**config.mk**
```make
export PLATFORM = ihp-sg13g2
export DESIGN_NAME = axi_lite_acc_slave_flat
export DESIGN_NICKNAME = d
export VERILOG_FILES = /design/src/rtl/axi_lite_pkg.sv /design/src/rtl/axi_lite_acc_slave_if.sv /design/src/rtl/axi_lite_acc_slave_core.sv /design/src/rtl/axi_lite_acc_slave.sv /design/src/flat_wrapper.sv
export SDC_FILE = /design/constraint.sdc
export NUM_CORES = 1
export LEC_CHECK = 0
export BUFFER_PORTS_ARGS = -buffer_cell sg13g2_buf_2
export CAP_MARGIN = 25
export CORE_MARGIN = 24
export CORE_UTILIZATION = 45
export DETAILED_ROUTE_END_ITERATION = 12
export SETUP_SLACK_MARGIN = 0.3
export SYNTH_ARGS = -nofsm -noshare
export SYNTH_HDL_FRONTEND = slang
export SYNTH_SLANG_ARGS = --single-unit
```
**constraint.sdc**
```tcl
create_clock -name s_axi_aclk -period 4.6 [get_ports s_axi_aclk]
set_clock_uncertainty 0.15 [all_clocks]
set_input_delay 0 -clock s_axi_aclk [delete_from_list [all_inputs] [get_ports s_axi_aclk]]
set_output_delay 0 -clock s_axi_aclk [all_outputs]
set_load 0.05 [all_outputs]
```
**src/rtl/axi_lite_pkg.sv**
```systemverilog
// Shared definitions for the AXI4-Lite accumulator slave: response codes,
// register offsets, channel FSM state types and the byte-strobe merge helper.
package axi_lite_pkg;

  localparam int unsigned AXI_DATA_W = 32;

  localparam logic [2:0] RESP_OKAY   = 3'd0;
  localparam logic [2:0] RESP_SLVERR = 3'd2;

  localparam logic [7:0] OFF_CTRL   = 8'h00;
  localparam logic [7:0] OFF_DATA   = 8'h04;
  localparam logic [7:0] OFF_STATUS = 8'h08;
  localparam logic [7:0] OFF_RESULT = 8'h0C;

  typedef enum logic [1:0] {
    W_IDLE      = 2'd0,
    W_HAVE_ADDR = 2'd1,
    W_HAVE_DATA = 2'd2,
    W_RESP      = 2'd3
  } w_state_t;

  typedef enum logic {
    R_IDLE = 1'b0,
    R_DATA = 1'b1
  } r_state_t;

  // Byte lane i takes new_word only where strb[i] is set.
  function automatic logic [31:0] strb_merge(input logic [31:0] old_word,
                                             input logic [31:0] new_word,
                                             input logic [3:0]  strb);
    logic [31:0] merged;
    merged = old_word;
    for (int i = 0; i < 4; i++) begin
      if (strb[i]) begin
        merged[8*i +: 8] = new_word[8*i +: 8];
      end else begin
        merged[8*i +: 8] = old_word[8*i +: 8];
      end
    end
    return merged;
  endfunction

endpackage

```
**src/rtl/axi_lite_acc_slave_if.sv**
```systemverilog
// AXI4-Lite bus bundle between the address-decoding bus port and the
// accumulator slave.
interface axi_lite_acc_slave_if #(
  parameter int ADDR_WIDTH = 8,
  parameter int DATA_WIDTH = 32,
  parameter int RESP_WIDTH = 3
);
  logic [ADDR_WIDTH-1:0]   awaddr;
  logic                    awvalid;
  logic                    awready;
  logic [DATA_WIDTH-1:0]   wdata;
  logic [DATA_WIDTH/8-1:0] wstrb;
  logic                    wvalid;
  logic                    wready;
  logic [RESP_WIDTH-1:0]   bresp;
  logic                    bvalid;
  logic                    bready;
  logic [ADDR_WIDTH-1:0]   araddr;
  logic                    arvalid;
  logic                    arready;
  logic [DATA_WIDTH-1:0]   rdata;
  logic [RESP_WIDTH-1:0]   rresp;
  logic                    rvalid;
  logic                    rready;

  modport slave (
    input  awaddr, awvalid, wdata, wstrb, wvalid, bready, araddr, arvalid, rready,
    output awready, wready, bresp, bvalid, arready, rdata, rresp, rvalid
  );

  modport master (
    output awaddr, awvalid, wdata, wstrb, wvalid, bready, araddr, arvalid, rready,
    input  awready, wready, bresp, bvalid, arready, rdata, rresp, rvalid
  );
endinterface

```
**src/rtl/axi_lite_acc_slave_core.sv**
```systemverilog
// Accumulator datapath: CTRL/DATA registers, wrapping ACC, write COUNT and
// sticky OVF. Strobes arrive already resolved (all ones when strobes are off).
module acc_slave_core
  import axi_lite_pkg::*;
(
  input  logic        clk,
  input  logic        rst_n,
  input  logic        ctrl_we,
  input  logic        data_we,
  input  logic [31:0] wdata,
  input  logic [3:0]  wstrb,
  output logic [31:0] acc,
  output logic [15:0] count,
  output logic        ovf,
  output logic        acc_en
);

  logic [31:0] data_r;
  logic [31:0] acc_r;
  logic [15:0] count_r;
  logic        ovf_r;
  logic        acc_en_r;

  logic [31:0] data_merged_s;
  logic [1:0]  ctrl_bits_s;
  logic [32:0] sum_s;

  // CLR is never stored, so the CTRL lane falls back to {0, ACC_EN} when masked.
  always_comb begin
    data_merged_s = strb_merge(data_r, wdata, wstrb);
    ctrl_bits_s   = wstrb[0] ? wdata[1:0] : {1'b0, acc_en_r};
    sum_s         = {1'b0, acc_r} + {1'b0, data_merged_s};
  end

  // Register state: CTRL write (with optional clear) or DATA accumulate.
  always_ff @(posedge clk or negedge rst_n) begin
    if (!rst_n) begin
      data_r   <= 32'd0;
      acc_r    <= 32'd0;
      count_r  <= 16'd0;
      ovf_r    <= 1'b0;
      acc_en_r <= 1'b0;
    end else if (ctrl_we) begin
      acc_en_r <= ctrl_bits_s[0];
      if (ctrl_bits_s[1]) begin
        acc_r   <= 32'd0;
        count_r <= 16'd0;
        ovf_r   <= 1'b0;
      end
    end else if (data_we) begin
      data_r <= data_merged_s;
      if (acc_en_r) begin
        acc_r   <= sum_s[31:0];
        count_r <= count_r + 16'd1;
        if (sum_s[32]) begin
          ovf_r <= 1'b1;
        end
      end
    end
  end

  assign acc    = acc_r;
  assign count  = count_r;
  assign ovf    = ovf_r;
  assign acc_en = acc_en_r;

endmodule

```
**src/rtl/axi_lite_acc_slave.sv**
```systemverilog
// AXI4-Lite accumulator slave top: write/read channel FSMs and address decode.
// Define AXI_ACC_SLAVE_STRB_EN to honour wstrb on CTRL/DATA writes.
module axi_lite_acc_slave
  import axi_lite_pkg::*;
#(
  parameter int DATA_WIDTH = 32,
  parameter int ADDR_WIDTH = 8,
  parameter int RESP_WIDTH = 3,
  parameter int BASE_ADDR  = 0
) (
  input  logic                 s_axi_aclk,
  input  logic                 s_axi_aresetn,
  axi_lite_acc_slave_if.slave  s_axi
);

  localparam int STRB_WIDTH = DATA_WIDTH / 8;
  localparam logic [ADDR_WIDTH-1:0] BASE_S = ADDR_WIDTH'(BASE_ADDR);
  localparam logic [RESP_WIDTH-1:0] OKAY_S = RESP_WIDTH'(RESP_OKAY);
  localparam logic [RESP_WIDTH-1:0] SLVERR_S = RESP_WIDTH'(RESP_SLVERR);

  w_state_t              w_state_r;
  r_state_t              r_state_r;
  logic                  awready_r, wready_r, bvalid_r;
  logic [RESP_WIDTH-1:0] bresp_r;
  logic                  arready_r, rvalid_r;
  logic [DATA_WIDTH-1:0] rdata_r;
  logic [RESP_WIDTH-1:0] rresp_r;
  logic [ADDR_WIDTH-1:0] awaddr_r;
  logic [DATA_WIDTH-1:0] wdata_r;
`ifdef AXI_ACC_SLAVE_STRB_EN
  logic [STRB_WIDTH-1:0] wstrb_r;
`endif

  logic                  aw_hs_s, w_hs_s, ar_hs_s, commit_s;
  logic [ADDR_WIDTH-1:0] wr_addr_s, wr_off_s, rd_off_s;
  logic [DATA_WIDTH-1:0] wr_data_s, rd_data_s;
  logic [STRB_WIDTH-1:0] wr_strb_s;
  logic                  wr_legal_s, ctrl_we_s, data_we_s;
  logic [RESP_WIDTH-1:0] wr_resp_s, rd_resp_s;

  logic [31:0] acc_s;
  logic [15:0] count_s;
  logic        ovf_s, acc_en_s;

  assign aw_hs_s = s_axi.awvalid & awready_r;
  assign w_hs_s  = s_axi.wvalid  & wready_r;
  assign ar_hs_s = s_axi.arvalid & arready_r;

  // The commit uses whichever half was captured earlier plus the half on the bus now.
  always_comb begin
    wr_addr_s = (w_state_r == W_HAVE_ADDR) ? awaddr_r : s_axi.awaddr;
    wr_data_s = (w_state_r == W_HAVE_DATA) ? wdata_r  : s_axi.wdata;
`ifdef AXI_ACC_SLAVE_STRB_EN
    wr_strb_s = (w_state_r == W_HAVE_DATA) ? wstrb_r  : s_axi.wstrb;
`else
    wr_strb_s = {STRB_WIDTH{1'b1}};
`endif
    case (w_state_r)
      W_IDLE:      commit_s = aw_hs_s & w_hs_s;
      W_HAVE_ADDR: commit_s = w_hs_s;
      W_HAVE_DATA: commit_s = aw_hs_s;
      default:     commit_s = 1'b0;
    endcase
    wr_off_s   = wr_addr_s - BASE_S;
    ctrl_we_s  = commit_s & (wr_off_s == ADDR_WIDTH'(OFF_CTRL));
    data_we_s  = commit_s & (wr_off_s == ADDR_WIDTH'(OFF_DATA));
    wr_legal_s = (wr_off_s == ADDR_WIDTH'(OFF_CTRL)) | (wr_off_s == ADDR_WIDTH'(OFF_DATA));
    wr_resp_s  = wr_legal_s ? OKAY_S : SLVERR_S;
  end

  // Read decode samples the pre-edge register values, so a same-cycle commit is not seen.
  always_comb begin
    rd_off_s = s_axi.araddr - BASE_S;
    case (rd_off_s)
      ADDR_WIDTH'(OFF_STATUS): begin
        rd_data_s = {{(DATA_WIDTH-18){1'b0}}, ovf_s, acc_en_s, count_s};
        rd_resp_s = OKAY_S;
      end
      ADDR_WIDTH'(OFF_RESULT): begin
        rd_data_s = acc_s;
        rd_resp_s = OKAY_S;
      end
      default: begin
        rd_data_s = {DATA_WIDTH{1'b0}};
        rd_resp_s = SLVERR_S;
      end
    endcase
  end

  // Write channel FSM; readies/bvalid are registered alongside the state.
  always_ff @(posedge s_axi_aclk or negedge s_axi_aresetn) begin
    if (!s_axi_aresetn) begin
      w_state_r <= W_IDLE;
      awready_r <= 1'b0;
      wready_r  <= 1'b0;
      bvalid_r  <= 1'b0;
      bresp_r   <= {RESP_WIDTH{1'b0}};
      awaddr_r  <= {ADDR_WIDTH{1'b0}};
      wdata_r   <= {DATA_WIDTH{1'b0}};
`ifdef AXI_ACC_SLAVE_STRB_EN
      wstrb_r   <= {STRB_WIDTH{1'b0}};
`endif
    end else begin
      case (w_state_r)
        W_IDLE, W_HAVE_ADDR, W_HAVE_DATA: begin
          if (commit_s) begin
            w_state_r <= W_RESP;
            awready_r <= 1'b0;
            wready_r  <= 1'b0;
            bvalid_r  <= 1'b1;
            bresp_r   <= wr_resp_s;
          end else if (w_state_r == W_IDLE && aw_hs_s) begin
            w_state_r <= W_HAVE_ADDR;
            awaddr_r  <= s_axi.awaddr;
            awready_r <= 1'b0;
            wready_r  <= 1'b1;
          end else if (w_state_r == W_IDLE && w_hs_s) begin
            w_state_r <= W_HAVE_DATA;
            wdata_r   <= s_axi.wdata;
`ifdef AXI_ACC_SLAVE_STRB_EN
            wstrb_r   <= s_axi.wstrb;
`endif
            awready_r <= 1'b1;
            wready_r  <= 1'b0;
          end else if (w_state_r == W_IDLE) begin
            awready_r <= 1'b1;
            wready_r  <= 1'b1;
          end
        end
        W_RESP: begin
          if (s_axi.bready) begin
            w_state_r <= W_IDLE;
            bvalid_r  <= 1'b0;
            awready_r <= 1'b1;
            wready_r  <= 1'b1;
          end
        end
        default: begin
          w_state_r <= W_IDLE;
          awready_r <= 1'b0;
          wready_r  <= 1'b0;
          bvalid_r  <= 1'b0;
        end
      endcase
    end
  end

  // Read channel FSM; rdata/rresp captured at the AR handshake and held.
  always_ff @(posedge s_axi_aclk or negedge s_axi_aresetn) begin
    if (!s_axi_aresetn) begin
      r_state_r <= R_IDLE;
      arready_r <= 1'b0;
      rvalid_r  <= 1'b0;
      rdata_r   <= {DATA_WIDTH{1'b0}};
      rresp_r   <= {RESP_WIDTH{1'b0}};
    end else begin
      case (r_state_r)
        R_IDLE: begin
          if (ar_hs_s) begin
            r_state_r <= R_DATA;
            arready_r <= 1'b0;
            rvalid_r  <= 1'b1;
            rdata_r   <= rd_data_s;
            rresp_r   <= rd_resp_s;
          end else begin
            arready_r <= 1'b1;
          end
        end
        R_DATA: begin
          if (s_axi.rready) begin
            r_state_r <= R_IDLE;
            rvalid_r  <= 1'b0;
            arready_r <= 1'b1;
          end
        end
        default: begin
          r_state_r <= R_IDLE;
          arready_r <= 1'b0;
          rvalid_r  <= 1'b0;
        end
      endcase
    end
  end

  acc_slave_core u_core (
    .clk     (s_axi_aclk),
    .rst_n   (s_axi_aresetn),
    .ctrl_we (ctrl_we_s),
    .data_we (data_we_s),
    .wdata   (wr_data_s[31:0]),
    .wstrb   (wr_strb_s[3:0]),
    .acc     (acc_s),
    .count   (count_s),
    .ovf     (ovf_s),
    .acc_en  (acc_en_s)
  );

  assign s_axi.awready = awready_r;
  assign s_axi.wready  = wready_r;
  assign s_axi.bvalid  = bvalid_r;
  assign s_axi.bresp   = bresp_r;
  assign s_axi.arready = arready_r;
  assign s_axi.rvalid  = rvalid_r;
  assign s_axi.rdata   = rdata_r;
  assign s_axi.rresp   = rresp_r;

endmodule

```
**src/flat_wrapper.sv**
```systemverilog
// flat-port wrapper written by rule: the top's interface ports become plain ports
module axi_lite_acc_slave_flat import axi_lite_pkg::*;
#(
  parameter int DATA_WIDTH = 32,
  parameter int ADDR_WIDTH = 8,
  parameter int RESP_WIDTH = 3,
  parameter int BASE_ADDR  = 0
)
  (s_axi_aclk, s_axi_aresetn, s_axi_awaddr, s_axi_awvalid, s_axi_wdata, s_axi_wstrb, s_axi_wvalid, s_axi_bready, s_axi_araddr, s_axi_arvalid, s_axi_rready, s_axi_awready, s_axi_wready, s_axi_bresp, s_axi_bvalid, s_axi_arready, s_axi_rdata, s_axi_rresp, s_axi_rvalid);
  axi_lite_acc_slave_if #(.ADDR_WIDTH(ADDR_WIDTH), .DATA_WIDTH(DATA_WIDTH), .RESP_WIDTH(RESP_WIDTH)) s_axi_i ();
  input  logic s_axi_aclk;
  input  logic s_axi_aresetn;
  input wire logic [$bits(s_axi_i.awaddr)-1:0] s_axi_awaddr;
  input wire logic [$bits(s_axi_i.awvalid)-1:0] s_axi_awvalid;
  input wire logic [$bits(s_axi_i.wdata)-1:0] s_axi_wdata;
  input wire logic [$bits(s_axi_i.wstrb)-1:0] s_axi_wstrb;
  input wire logic [$bits(s_axi_i.wvalid)-1:0] s_axi_wvalid;
  input wire logic [$bits(s_axi_i.bready)-1:0] s_axi_bready;
  input wire logic [$bits(s_axi_i.araddr)-1:0] s_axi_araddr;
  input wire logic [$bits(s_axi_i.arvalid)-1:0] s_axi_arvalid;
  input wire logic [$bits(s_axi_i.rready)-1:0] s_axi_rready;
  output wire logic [$bits(s_axi_i.awready)-1:0] s_axi_awready;
  output wire logic [$bits(s_axi_i.wready)-1:0] s_axi_wready;
  output wire logic [$bits(s_axi_i.bresp)-1:0] s_axi_bresp;
  output wire logic [$bits(s_axi_i.bvalid)-1:0] s_axi_bvalid;
  output wire logic [$bits(s_axi_i.arready)-1:0] s_axi_arready;
  output wire logic [$bits(s_axi_i.rdata)-1:0] s_axi_rdata;
  output wire logic [$bits(s_axi_i.rresp)-1:0] s_axi_rresp;
  output wire logic [$bits(s_axi_i.rvalid)-1:0] s_axi_rvalid;
  assign s_axi_i.awaddr = s_axi_awaddr;
  assign s_axi_i.awvalid = s_axi_awvalid;
  assign s_axi_i.wdata = s_axi_wdata;
  assign s_axi_i.wstrb = s_axi_wstrb;
  assign s_axi_i.wvalid = s_axi_wvalid;
  assign s_axi_i.bready = s_axi_bready;
  assign s_axi_i.araddr = s_axi_araddr;
  assign s_axi_i.arvalid = s_axi_arvalid;
  assign s_axi_i.rready = s_axi_rready;
  assign s_axi_awready = s_axi_i.awready;
  assign s_axi_wready = s_axi_i.wready;
  assign s_axi_bresp = s_axi_i.bresp;
  assign s_axi_bvalid = s_axi_i.bvalid;
  assign s_axi_arready = s_axi_i.arready;
  assign s_axi_rdata = s_axi_i.rdata;
  assign s_axi_rresp = s_axi_i.rresp;
  assign s_axi_rvalid = s_axi_i.rvalid;
  axi_lite_acc_slave #(.DATA_WIDTH(DATA_WIDTH), .ADDR_WIDTH(ADDR_WIDTH), .RESP_WIDTH(RESP_WIDTH), .BASE_ADDR(BASE_ADDR)) u_core (.s_axi_aclk(s_axi_aclk), .s_axi_aresetn(s_axi_aresetn), .s_axi(s_axi_i));
endmodule
```
==> flow_metrics.py, run 1 <==
metrics = {
    "outcome": {
        "status": "finished with violations",
        "violations": "fanout limit",
    },
    "floorplanning": {
        "dieHeight_um": 232,
        "pin_count": 102,
        "die-width_um": 232,
        "tapcell.inserted": 0,
        "start_util": 0.458,
        "rows": 48,
        "dieArea_um2": 54000,
        "design.core.area_um2": 33400,
    },
    "clocking": {
        "clockBufferDepth": 3,
        "clkTransAtPathRegs_ns": 0.02,
        "insertion_delay_ns": 0.37,
        "cts_root_buf": "buf_8",
        "cts_tree": "built",
        "ctsResizeCount": 0,
        "cts.sinks": 132,
        "cts_max_level": 5,
        "cts_made_buffers": 49,
    },
    "global_route": {
        "grt_max_degree": 17,
        "overflow": 0,
        "grt_pass1_wl_um": 49100,
        "antenna_found_initial": 0,
        "grt_pass1_vias": 7575,
        "grt_usage": 0.0763,
    },
    "worst_setup_path": {
        "crit_path_cell_trace": "nor2b_2 -> buf_1 -> mux2_2 -> o21ai_1 -> a221oi_1 -> a221oi_1 -> nor3_1 -> a221oi_1 -> a21o_1 -> a22oi_1 -> nor2_2 -> xnor2_1 -> mux2_1 -> a21o_1",
        "crit_slowest_cell": "a221oi_1",
        "crit_type": "flop to flop",
        "cp_max_fo": 6,
        "crit_path_end_kind": "flop",
        "crit_arrival_ns": 3.13,
        "start_kind": "flop",
        "timing.critical_path.mode_cell": "a221oi_1",
        "worstPathRequired_ns": 4.70,
        "slowest_delay_ns": 0.31,
    },
    "sta": {
        "period_share": 0.658,
        "min_period_ns": 3.03,
        "drv_fanout": 1,
        "maxSlewViolCount": 0,
        "worstMarginPinSlew_ns": 0.647,
        "setup_tns_ns": 0,
        "max_freq_ghz": 0.330,
        "rsz0062_at_grt": "false",
        "setup_violations": 0,
        "slew_headroom": 0.742,
        "hold_viol_final": 0,
    },
    "placement": {
        "gp_congestion": 0.543,
        "io_buffers": 93,
        "dp_hpwl_um": 23200,
    },
    "synthesis": {
        "synth_area_leaders": "dfrbpq_1 42%, mux2_1 10%, o21ai_1 6.2%",
        "yosysTopAreaCellShare": 0.423,
        "syn_inst": 991,
        "ys_warn_count": 1,
        "synth_area_um2": 15300,
        "yosys.area.top_type": "dfrbpq_1",
        "seq_area_frac_synth": 0.423,
        "yosysUniqueCellTypes": 38,
        "avgSynthCellArea_um2": 15.4,
        "synthFlopType": "dfrbpq_1",
        "ys_seq_elements": 132,
    },
    "routing": {
        "drt_iter0_markers": 303,
        "wl_metal3_um": 13700,
        "first_pass_iters": 5,
        "wirelength_um": 30500,
        "routedWlPerCell_um": 25.8,
        "wl_metal4_um": 521,
        "vias_per_cell": 6.12,
        "wl_metal2_um": 16200,
        "ant_nets": 0,
        "drc": 0,
        "via_count": 7247,
    },
    "layout": {
        "nNetsFinal": 1241,
        "drive_gt1_frac": 0.133,
        "num-fill-cells": 1838,
        "diodes": 0,
        "area_growth_pct": 20.3,
    },
    "pwr": {
        "power_mw": 4.94,
        "p_leak_nw": 1070,
        "ir_worst_vdd_mv": 3.55,
        "p_per_area_nw_per_um2": 268,
    },
    "worst_hold_path": {
        "hp-class": "input port to flop",
    },
    "run": {
        "cap_violations": 0,
    },
}
==> synthesized netlist by cell type (all sizes together), types with 6 or more instances <==
library cell / n
nor4: 8
nand2: 86
nand2b: 13
a22oi: 26
xnor2: 24
dfrbpq: 132
or2: 18
nand3b: 11
nand4: 7
a21oi: 76
nor2: 70
nor2b: 27
nor3: 32
xor2: 19
and2: 31
inv: 45
o21ai: 104
mux2: 89
nand3: 24
a221oi: 14
buf: 95
a21o: 26
and3: 6
==> cells in the final DEF, fill, tap and decap left out, types with 31 or more instances in the layout <==
master	count
buf_8	33
mux2_1	85
a21oi_1	74
inv_1	49
nor2_1	69
buf_2	95
nor3_1	31
o21ai_1	104
buf_1	72
dlygate4sd3_1	65
and2_1	31
dfrbpq_1	132
nand2_1	86
==> final cells by class <==
| cell class | instances | area [µm²] | area share |
|---|---|---|---|
| tie cells | 4 | 29.0 | 0.00158 |
| inverters | 45 | 245 | 0.0133 |
| multi-input cells | 718 | 7690 | 0.418 |
| clock inverters | 4 | 21.8 | 0.00118 |
| repair buffers | 232 | 2450 | 0.133 |
| clock buffers | 49 | 1500 | 0.0817 |
| flip-flops and latches | 132 | 6470 | 0.351 |
==> per-layer routing <==
metal | part of all wire | vias up | GRT usage
Metal1 | - | 3877 | -
Metal2 | 0.53 | 3279 | 0.185
Metal3 | 0.45 | 91 | 0.126
Metal4 | 0.017 | 0 | 0.0000804
Metal5 | 0 | - | 0
==> critical path, delay by kind of cell, from the launching register on <==
kind | cells | cell delay, ns
muxes | 2 | 0.41
and+or+nand+nor | 3 | 0.44
xor gates and xnor gates | 1 | 0.12
buffers and inverters | 1 | 0.26
DFF | 1 | 0.19
AOI/OAI and AO/OA | 7 | 1.35
==> what timing repair did <==
item / 4_1_cts / 5_1_grt
hold endpoints to repair: 101 / 0
hold buffers: 65 / 0
setup buffers: 0 / 0
==> worst paths after layout <==
| kind | startpoint | endpoint | slack (ns) | depth (start not counted) |
|---|---|---|---|---|
| hold reg to reg | u_core.s_axi.rdata[9]$_DFFE_PN0P_ | u_core.s_axi.rdata[9]$_DFFE_PN0P_ | 0.13 | 2 |
| max in group asynchronous | s_axi_aresetn | u_core.wdata_r[23]$_DFFE_PN0P_ | 3.04 | 7 |
| setup reg to reg | u_core.w_state_r[1]$_DFFE_PN0P_ | u_core.u_core.acc[28]$_DFFE_PN0P_ | 1.57 | 14 |
| min in group asynchronous | s_axi_aresetn | u_core.u_core.acc[11]$_DFFE_PN0P_ | 0.11 | 2 |
| hold / removal | s_axi_wdata[25] | u_core.wdata_r[25]$_DFFE_PN0P_ | 0.05 | 3 |
| setup / recovery | u_core.w_state_r[1]$_DFFE_PN0P_ | u_core.u_core.acc[28]$_DFFE_PN0P_ | 1.57 | 14 |
==> power breakdown <==
part	switching, mW	total (mW)	internal [mW]
Clock	0.427	1.46	1.03
Sequential	0.143	2.06	1.91
Combinational	0.734	1.42	0.686
Total	1.30	4.94	3.63
==> sequential cells by signal (all words and copies together), names as in the netlist <==
name                  count
u_core.wdata_r           32
u_core.u_core.count      16
u_core.s_axi.arready      1
u_core.w_state_r          2
u_core.r_state_r          1
u_core.s_axi.rresp        1
u_core.s_axi.rvalid       1
u_core.awaddr_r           8
u_core.u_core.acc        32
u_core.s_axi.awready      1
u_core.u_core.acc_en      1
u_core.s_axi.bvalid       1
u_core.s_axi.wready       1
u_core.s_axi.bresp        1
u_core.u_core.ovf         1
u_core.s_axi.rdata       32
==> cells by family after synthesis <==
family	after synthesis	synth area share
AO/OA/AOI/OAI	246	0.161
multiplexers	89	0.106
AND/OR/NAND/NOR	340	0.195
other	1	0.000474
flip-flops	132	0.423
XOR/XNOR	43	0.0408
buffers and inverters	140	0.0744
==> through the flow <==
| step | cell area [µm²] | hold slack [ns] | setup slack, ns | instances | util |
|---|---|---|---|---|---|
| after CTS | 18400 | 0.0106 | 1.58 | 1184 | 0.550 |
| after floorplan | 15300 | -0.0530 | 2.16 | 994 | - |
| after detailed placement | 15800 | 0.0523 | 1.62 | 1066 | 0.473 |
| final | 18400 | 0.0476 | 1.57 | 1184 | 0.550 |
| after global routing | 18400 | 0.0198 | 1.33 | 1184 | 0.550 |
| after global placement | 15800 | 0.0504 | 1.64 | 1066 | 0.473 |
No activity file was read; power rests on OpenSTA's default activity.
==> run 2, diff against run 1 <==
- clock period: 4.6 -> 3 ns (I/O delays scaled with it)
==> run 2 against run 1 <==
Effect of this change: the flow still finishes with violations (fanout limit); critical path depth is 4 higher; flip-flop and latch count stayed put; cell count is 5.2% higher; combinational power is 73% higher; global-route usage is 0.064 points higher; die area stayed put; sequential power is 53% higher; design area is 3.5% higher; wire length is 5.0% higher; clock-buffer cell count stayed put; setup slack worse by 1.2 ns; worst hold slack worse by 0.0031 ns; critical path type unchanged; critical endpoint is now u_core.u_core.acc[16]$_DFFE_PN0P_; largest power group unchanged; highest routed layer unchanged.
==> flow_metrics.py, run 2 (synthesis results as in run 1) <==
metrics = {
    "sta": {
        "drv_fanout": 1,
        "fin_ws_ns": 0.395,
        "worstMarginPinSlew_ns": 0.801,
        "setup_violations": 0,
        "period_share": 0.868,
        "min_period_ns": 2.61,
        "slew_headroom": 0.680,
        "rsz0062_at_grt": "true",
        "maxSlewViolCount": 0,
        "max_freq_ghz": 0.384,
        "setup_tns_ns": 0,
        "hold_viol_final": 0,
    },
    "routing": {
        "via_count": 7620,
        "first_pass_iters": 4,
        "wl_metal3_um": 14300,
        "drt_iter0_markers": 345,
        "routedWlPerCell_um": 25.7,
        "wirelength_um": 32000,
        "ant_nets": 0,
        "wl_metal2_um": 17000,
        "top_layer_used": "Metal4",
        "vias_per_cell": 6.12,
        "wl_metal4_um": 727,
        "drc": 0,
    },
    "global_route": {
        "grt_usage": 0.0769,
        "grt_pass1_vias": 7655,
        "grt_pass1_wl_um": 49500,
        "antenna_found_initial": 0,
        "grt_max_degree": 17,
        "overflow": 0,
    },
    "placement": {
        "dp_hpwl_um": 23400,
        "io_buffers": 93,
        "gp_congestion": 0.542,
        "postPlaceCellArea_um2": 15900,
        "dp_slack_ns": 0.180,
    },
    "clocking": {
        "cts.sinks": 132,
        "cts_made_buffers": 49,
        "cts_max_level": 5,
        "cts_root_buf": "buf_8",
        "clockBufferDepth": 3,
        "clkTransAtPathRegs_ns": 0.02,
        "insertion_delay_ns": 0.37,
        "cts_tree": "built",
    },
    "floorplanning": {
        "rows": 48,
        "tapcell.inserted": 0,
        "dieArea_um2": 54000,
        "design.core.area_um2": 33400,
        "dieHeight_um": 232,
        "start_util": 0.458,
        "die-width_um": 232,
        "pin_count": 102,
    },
    "worst_hold_path": {
        "min_to": "u_core.wdata_r[19]$_DFFE_PN0P_",
        "worstHoldStart": "s_axi_wdata[19]",
        "hold_path_depth": 3,
        "hp-class": "input port to flop",
    },
    "worst_setup_path": {
        "crit_slowest_cell": "a221oi_1",
        "cp_max_fo": 6,
        "crit_buf_inv": 5,
        "crit_path_cell_trace": "nand2b_2 -> buf_1 -> mux2_2 -> o21ai_1 -> a221oi_1 -> a221oi_1 -> buf_2 -> buf_1 -> buf_1 -> buf_1 -> or4_1 -> a21oi_2 -> a21oi_1 -> nor2_2 -> o21ai_1 -> xor2_1 -> a21o_1 -> a21o_1",
        "timing.critical_path.mode_cell": "buf_1",
        "reg2reg_to": "u_core.u_core.acc[16]$_DFFE_PN0P_",
        "rr_worst_depth": 18,
        "slowest_delay_ns": 0.23,
        "crit_cells": 18,
        "r2r-start": "u_core.w_state_r[0]$_DFFE_PN0P_",
        "crit_type": "flop to flop",
        "crit_arrival_ns": 2.71,
        "critical-path-top-delay-family": "compound AO/OA/AOI/OAI gates",
        "crit_path_end_kind": "flop",
        "rrSetupSlack_ns": 0.39,
        "start_kind": "flop",
        "worstPathRequired_ns": 3.10,
    },
    "layout": {
        "num-fill-cells": 1837,
        "drive_gt1_frac": 0.160,
        "final_core_util": 0.570,
        "multiInputGateArea_um2": 7780,
        "layout_commonest_cell": "dfrbpq_1",
        "final_cell_mix": "130 x dfrbpq_1, 118 x buf_1, 104 x o21ai_1, 102 x buf_2, 86 x nand2_1",
        "regArea_um2": 6470,
        "nNetsFinal": 1302,
        "final_cell_area_um2": 19100,
        "area_growth_pct": 24.5,
        "diodes": 0,
    },
    "outcome": {
        "status": "finished with violations",
        "violations": "fanout limit",
    },
    "pwr": {
        "p_per_area_nw_per_um2": 413,
        "p_leak_nw": 1030,
        "ir_worst_vdd_mv": 10.4,
        "power_mw": 7.87,
    },
    "run": {
        "cap_violations": 0,
    },
}
run 2: cell types whose count changed in the layout (fill, tap and decap cells not counted), moves of 4 or more:
cell,delta
nor2_1,-4
mux2_2,+15
mux2_1,-15
buf_8,+4
buf_1,+46
buf_2,+7
nor2_2,+4
run 2: worst max path at each step:
| stage | startpoint | endpoint | slack, ns |
|---|---|---|---|
| after floorplan | u_core.w_state_r[1]$_DFFE_PN0P_ | u_core.u_core.acc[28]$_DFFE_PN0P_ | 0.56 |
| after global placement | u_core.w_state_r[1]$_DFFE_PN0P_ | u_core.u_core.acc[28]$_DFFE_PN0P_ | 0.22 |
| after CTS | u_core.w_state_r[0]$_DFFE_PN0P_ | u_core.u_core.acc[28]$_DFFE_PN0P_ | 0.29 |
| final | u_core.w_state_r[0]$_DFFE_PN0P_ | u_core.u_core.acc[16]$_DFFE_PN0P_ | 0.39 |
| after detailed placement | u_core.w_state_r[0]$_DFFE_PN0P_ | u_core.u_core.acc[28]$_DFFE_PN0P_ | 0.18 |
| after global routing | u_core.w_state_r[0]$_DFFE_PN0P_ | u_core.u_core.acc[23]$_DFFE_PN0P_ | 0.25 |
run 2: worst register-to-register path, stage delays in order, from the launching register on:
cell and delay, ns:
dfrbpq_2 0.19, nand2b_2 0.16, buf_1 0.10, mux2_2 0.15
o21ai_1 0.11, a221oi_1 0.23, a221oi_1 0.13, buf_2 0.11
buf_1 0.07, buf_1 0.06, buf_1 0.06, or4_1 0.22
a21oi_2 0.10, a21oi_1 0.09, nor2_2 0.09, o21ai_1 0.09
xor2_1 0.12, a21o_1 0.13, a21o_1 0.11
run 2: layout make-up:
type | count | share of cell area
clock buffers | 49 | 0.0790
flip-flops and latches | 132 | 0.340
repair buffers | 293 | 0.158
tie cells | 4 | 0.00152
clock inverters | 4 | 0.00114
multi-input cells | 718 | 0.408
inverters | 45 | 0.0129
run 2: through the flow:
| step | hold WS [ns] | instances |
|---|---|---|
| floorplan | -0.0530 | 994 |
| global placement | 0.0516 | 1074 |
| detailed placement | 0.0510 | 1074 |
| CTS | 0.0184 | 1201 |
| global route | 0.00616 | 1245 |
| finish | 0.0445 | 1245 |
run 2: metal layers:
layer,global-route usage,vias to the layer above
Metal5,0,-
Metal2,0.188,3503
Metal3,0.125,114
Metal1,-,4003
Metal4,0.000965,0
run 2: where the power goes:
group	internal [mW]	switching (mW)	total, mW
Clock	1.58	0.665	2.25
Sequential	2.93	0.226	3.16
Combinational	1.25	1.21	2.46
Total	5.76	2.10	7.87
run 2: timing repair:
item / in CTS / in global routing
setup buffers: 6 / 44
endpoints found under the hold margin: 115 / 0
pin swaps: 5 / 32
resized for setup: 8 / 34
gates cloned: 0 / 0
hold buffers: 68 / 0
setup endpoints to repair: 8 / 14
==> run 3, diff against run 2 <==
- MAX_ROUTING_LAYER: default -> Metal4
- SLEW_MARGIN: default -> 15
==> run 3 against run 2 <==
Effect of this change: the flow still finishes with violations (fanout limit); worst hold slack gained 0.0034 ns; combinational power is essentially flat; flip-flop and latch count is the same; design area grew 0.13%; critical path depth is the same; critical endpoint unchanged; highest routed layer unchanged.
==> flow_metrics.py, run 3 (synthesis results as in run 1) <==
metrics = {
    "global_route": {
        "overflow": 0,
        "grt_max_degree": 17,
        "grt_usage": 0.107,
        "grt_pass1_wl_um": 49700,
        "grt_pass1_vias": 7662,
        "antenna_found_initial": 0,
    },
    "sta": {
        "setup_tns_ns": 0,
        "hold_viol_final": 0,
        "rsz0062_at_grt": "true",
        "worstMarginPinSlew_ns": 0.757,
        "drv_fanout": 1,
        "max_freq_ghz": 0.380,
        "slew_headroom": 0.698,
        "min_period_ns": 2.63,
        "maxSlewViolCount": 0,
        "fin_ws_ns": 0.370,
        "period_share": 0.877,
        "setup_violations": 0,
    },
    "floorplanning": {
        "pin_count": 102,
        "die-width_um": 232,
        "dieArea_um2": 54000,
        "start_util": 0.458,
        "tapcell.inserted": 0,
        "rows": 48,
        "dieHeight_um": 232,
        "design.core.area_um2": 33400,
    },
    "layout": {
        "drive_gt1_frac": 0.160,
        "final_cell_mix": "130 x dfrbpq_1, 118 x buf_1, 104 x o21ai_1, 102 x buf_2, 86 x nand2_1",
        "layout_commonest_cell": "dfrbpq_1",
        "regArea_um2": 6470,
        "num-fill-cells": 1834,
        "diodes": 0,
        "nNetsFinal": 1303,
        "area_growth_pct": 24.7,
        "multiInputGateArea_um2": 7780,
    },
    "pwr": {
        "p_leak_nw": 1030,
        "p_per_area_nw_per_um2": 413,
        "ir_worst_vdd_mv": 10.4,
    },
    "worst_setup_path": {
        "start_kind": "flop",
        "crit_type": "flop to flop",
        "cp_max_fo": 6,
        "crit_path_end_kind": "flop",
        "worstPathRequired_ns": 3.10,
        "crit_arrival_ns": 2.73,
    },
    "clocking": {
        "clockBufferDepth": 3,
        "insertion_delay_ns": 0.37,
        "cts.sinks": 132,
        "cts_max_level": 5,
        "cts_tree": "built",
        "cts_made_buffers": 49,
        "clkTransAtPathRegs_ns": 0.02,
        "cts_root_buf": "buf_8",
    },
    "routing": {
        "drc": 0,
        "routedWlPerCell_um": 25.7,
        "wirelength_um": 32000,
        "drt_iter0_markers": 358,
        "first_pass_iters": 4,
        "via_count": 7640,
        "ant_nets": 0,
        "vias_per_cell": 6.13,
    },
    "worst_hold_path": {
        "hp-class": "input port to flop",
    },
    "placement": {
        "dp_hpwl_um": 23400,
        "dp_slack_ns": 0.180,
        "io_buffers": 93,
        "gp_congestion": 0.675,
    },
    "outcome": {
        "status": "finished with violations",
        "violations": "fanout limit",
    },
    "run": {
        "cap_violations": 0,
    },
}
-- run 3: changes by cell type in the layout (fill, tap and decap cells not counted), sizes merged --
cell	previous run	this run
buf	274	275
-- run 3: final timing paths --
| kind | from | to | slack, ns | depth (start not counted) |
|---|---|---|---|---|
| setup / recovery | u_core.w_state_r[0]$_DFFE_PN0P_ | u_core.u_core.acc[16]$_DFFE_PN0P_ | 0.37 | 18 |
| hold / removal | s_axi_wdata[18] | u_core.wdata_r[18]$_DFFE_PN0P_ | 0.05 | 3 |
| setup reg to reg | u_core.w_state_r[0]$_DFFE_PN0P_ | u_core.u_core.acc[16]$_DFFE_PN0P_ | 0.37 | 18 |
| hold reg to reg | u_core.s_axi.rdata[17]$_DFFE_PN0P_ | u_core.s_axi.rdata[17]$_DFFE_PN0P_ | 0.13 | 2 |
| max in group asynchronous | s_axi_aresetn | u_core.s_axi.rdata[29]$_DFFE_PN0P_ | 1.78 | 5 |
| min in group asynchronous | s_axi_aresetn | u_core.wdata_r[3]$_DFFE_PN0P_ | 0.26 | 3 |
-- run 3: critical path, stage by stage, from the launching register on --
cell and delay [ns]:
dfrbpq_2 0.18, nand2b_2 0.16, buf_1 0.10, mux2_2 0.15, o21ai_1 0.11, a221oi_1 0.23, a221oi_1 0.13, buf_2 0.11
buf_1 0.07, buf_1 0.06, buf_1 0.06, or4_1 0.22, a21oi_2 0.12, a21oi_2 0.08, nor2_2 0.10, o21ai_1 0.10
xor2_1 0.13, a21o_1 0.13, a21o_1 0.11
-- run 3: area by class of cell --
class / instances / area share
clock inverter: 4 / 0.00114
timing repair buffer: 294 / 0.159
multi-input combinational: 718 / 0.408
clock buffer: 49 / 0.0788
sequential: 132 / 0.339
tie: 4 / 0.00152
inverter: 45 / 0.0128
-- run 3: where the power goes --
| part | switching [mW] | internal [mW] |
|---|---|---|
| Clock | 0.664 | 1.58 |
| Combinational | 1.21 | 1.26 |
| Sequential | 0.225 | 2.93 |
| Total | 2.10 | 5.77 |
-- run 3: stage by stage --
stage          instances   util  total power, mW  hold WS, ns  cell area (µm²)
2_1_floorplan        994      -             4.90      -0.0530            15300
3_3_place_gp        1074  0.475             5.16       0.0516            15900
3_5_place_dp        1074  0.475             5.21       0.0510            15900
4_1_cts             1201  0.556             7.68       0.0184            18600
5_1_grt             1246  0.570             8.25      0.00591            19100
6_report            1246  0.570             7.88       0.0479            19100
-- run 3: layer usage --
layer | wire length [µm] | vias up | part of all wire | global-route usage
Metal5 | 0 | - | 0 | -
Metal4 | 708 | 0 | 0.022 | 0.000965
Metal3 | 14300 | 130 | 0.45 | 0.125
Metal2 | 17000 | 3503 | 0.53 | 0.189
Metal1 | - | 4007 | - | -
-- run 3: what timing repair did --
| action | in CTS | in global routing |
|---|---|---|
| hold endpoints to repair | 115 | 0 |
| endpoints found under the setup margin | 8 | 14 |
| gates resized for setup | 8 | 35 |
| pin swaps | 5 | 36 |
| setup buffers | 6 | 45 |
| hold buffers | 68 | 0 |
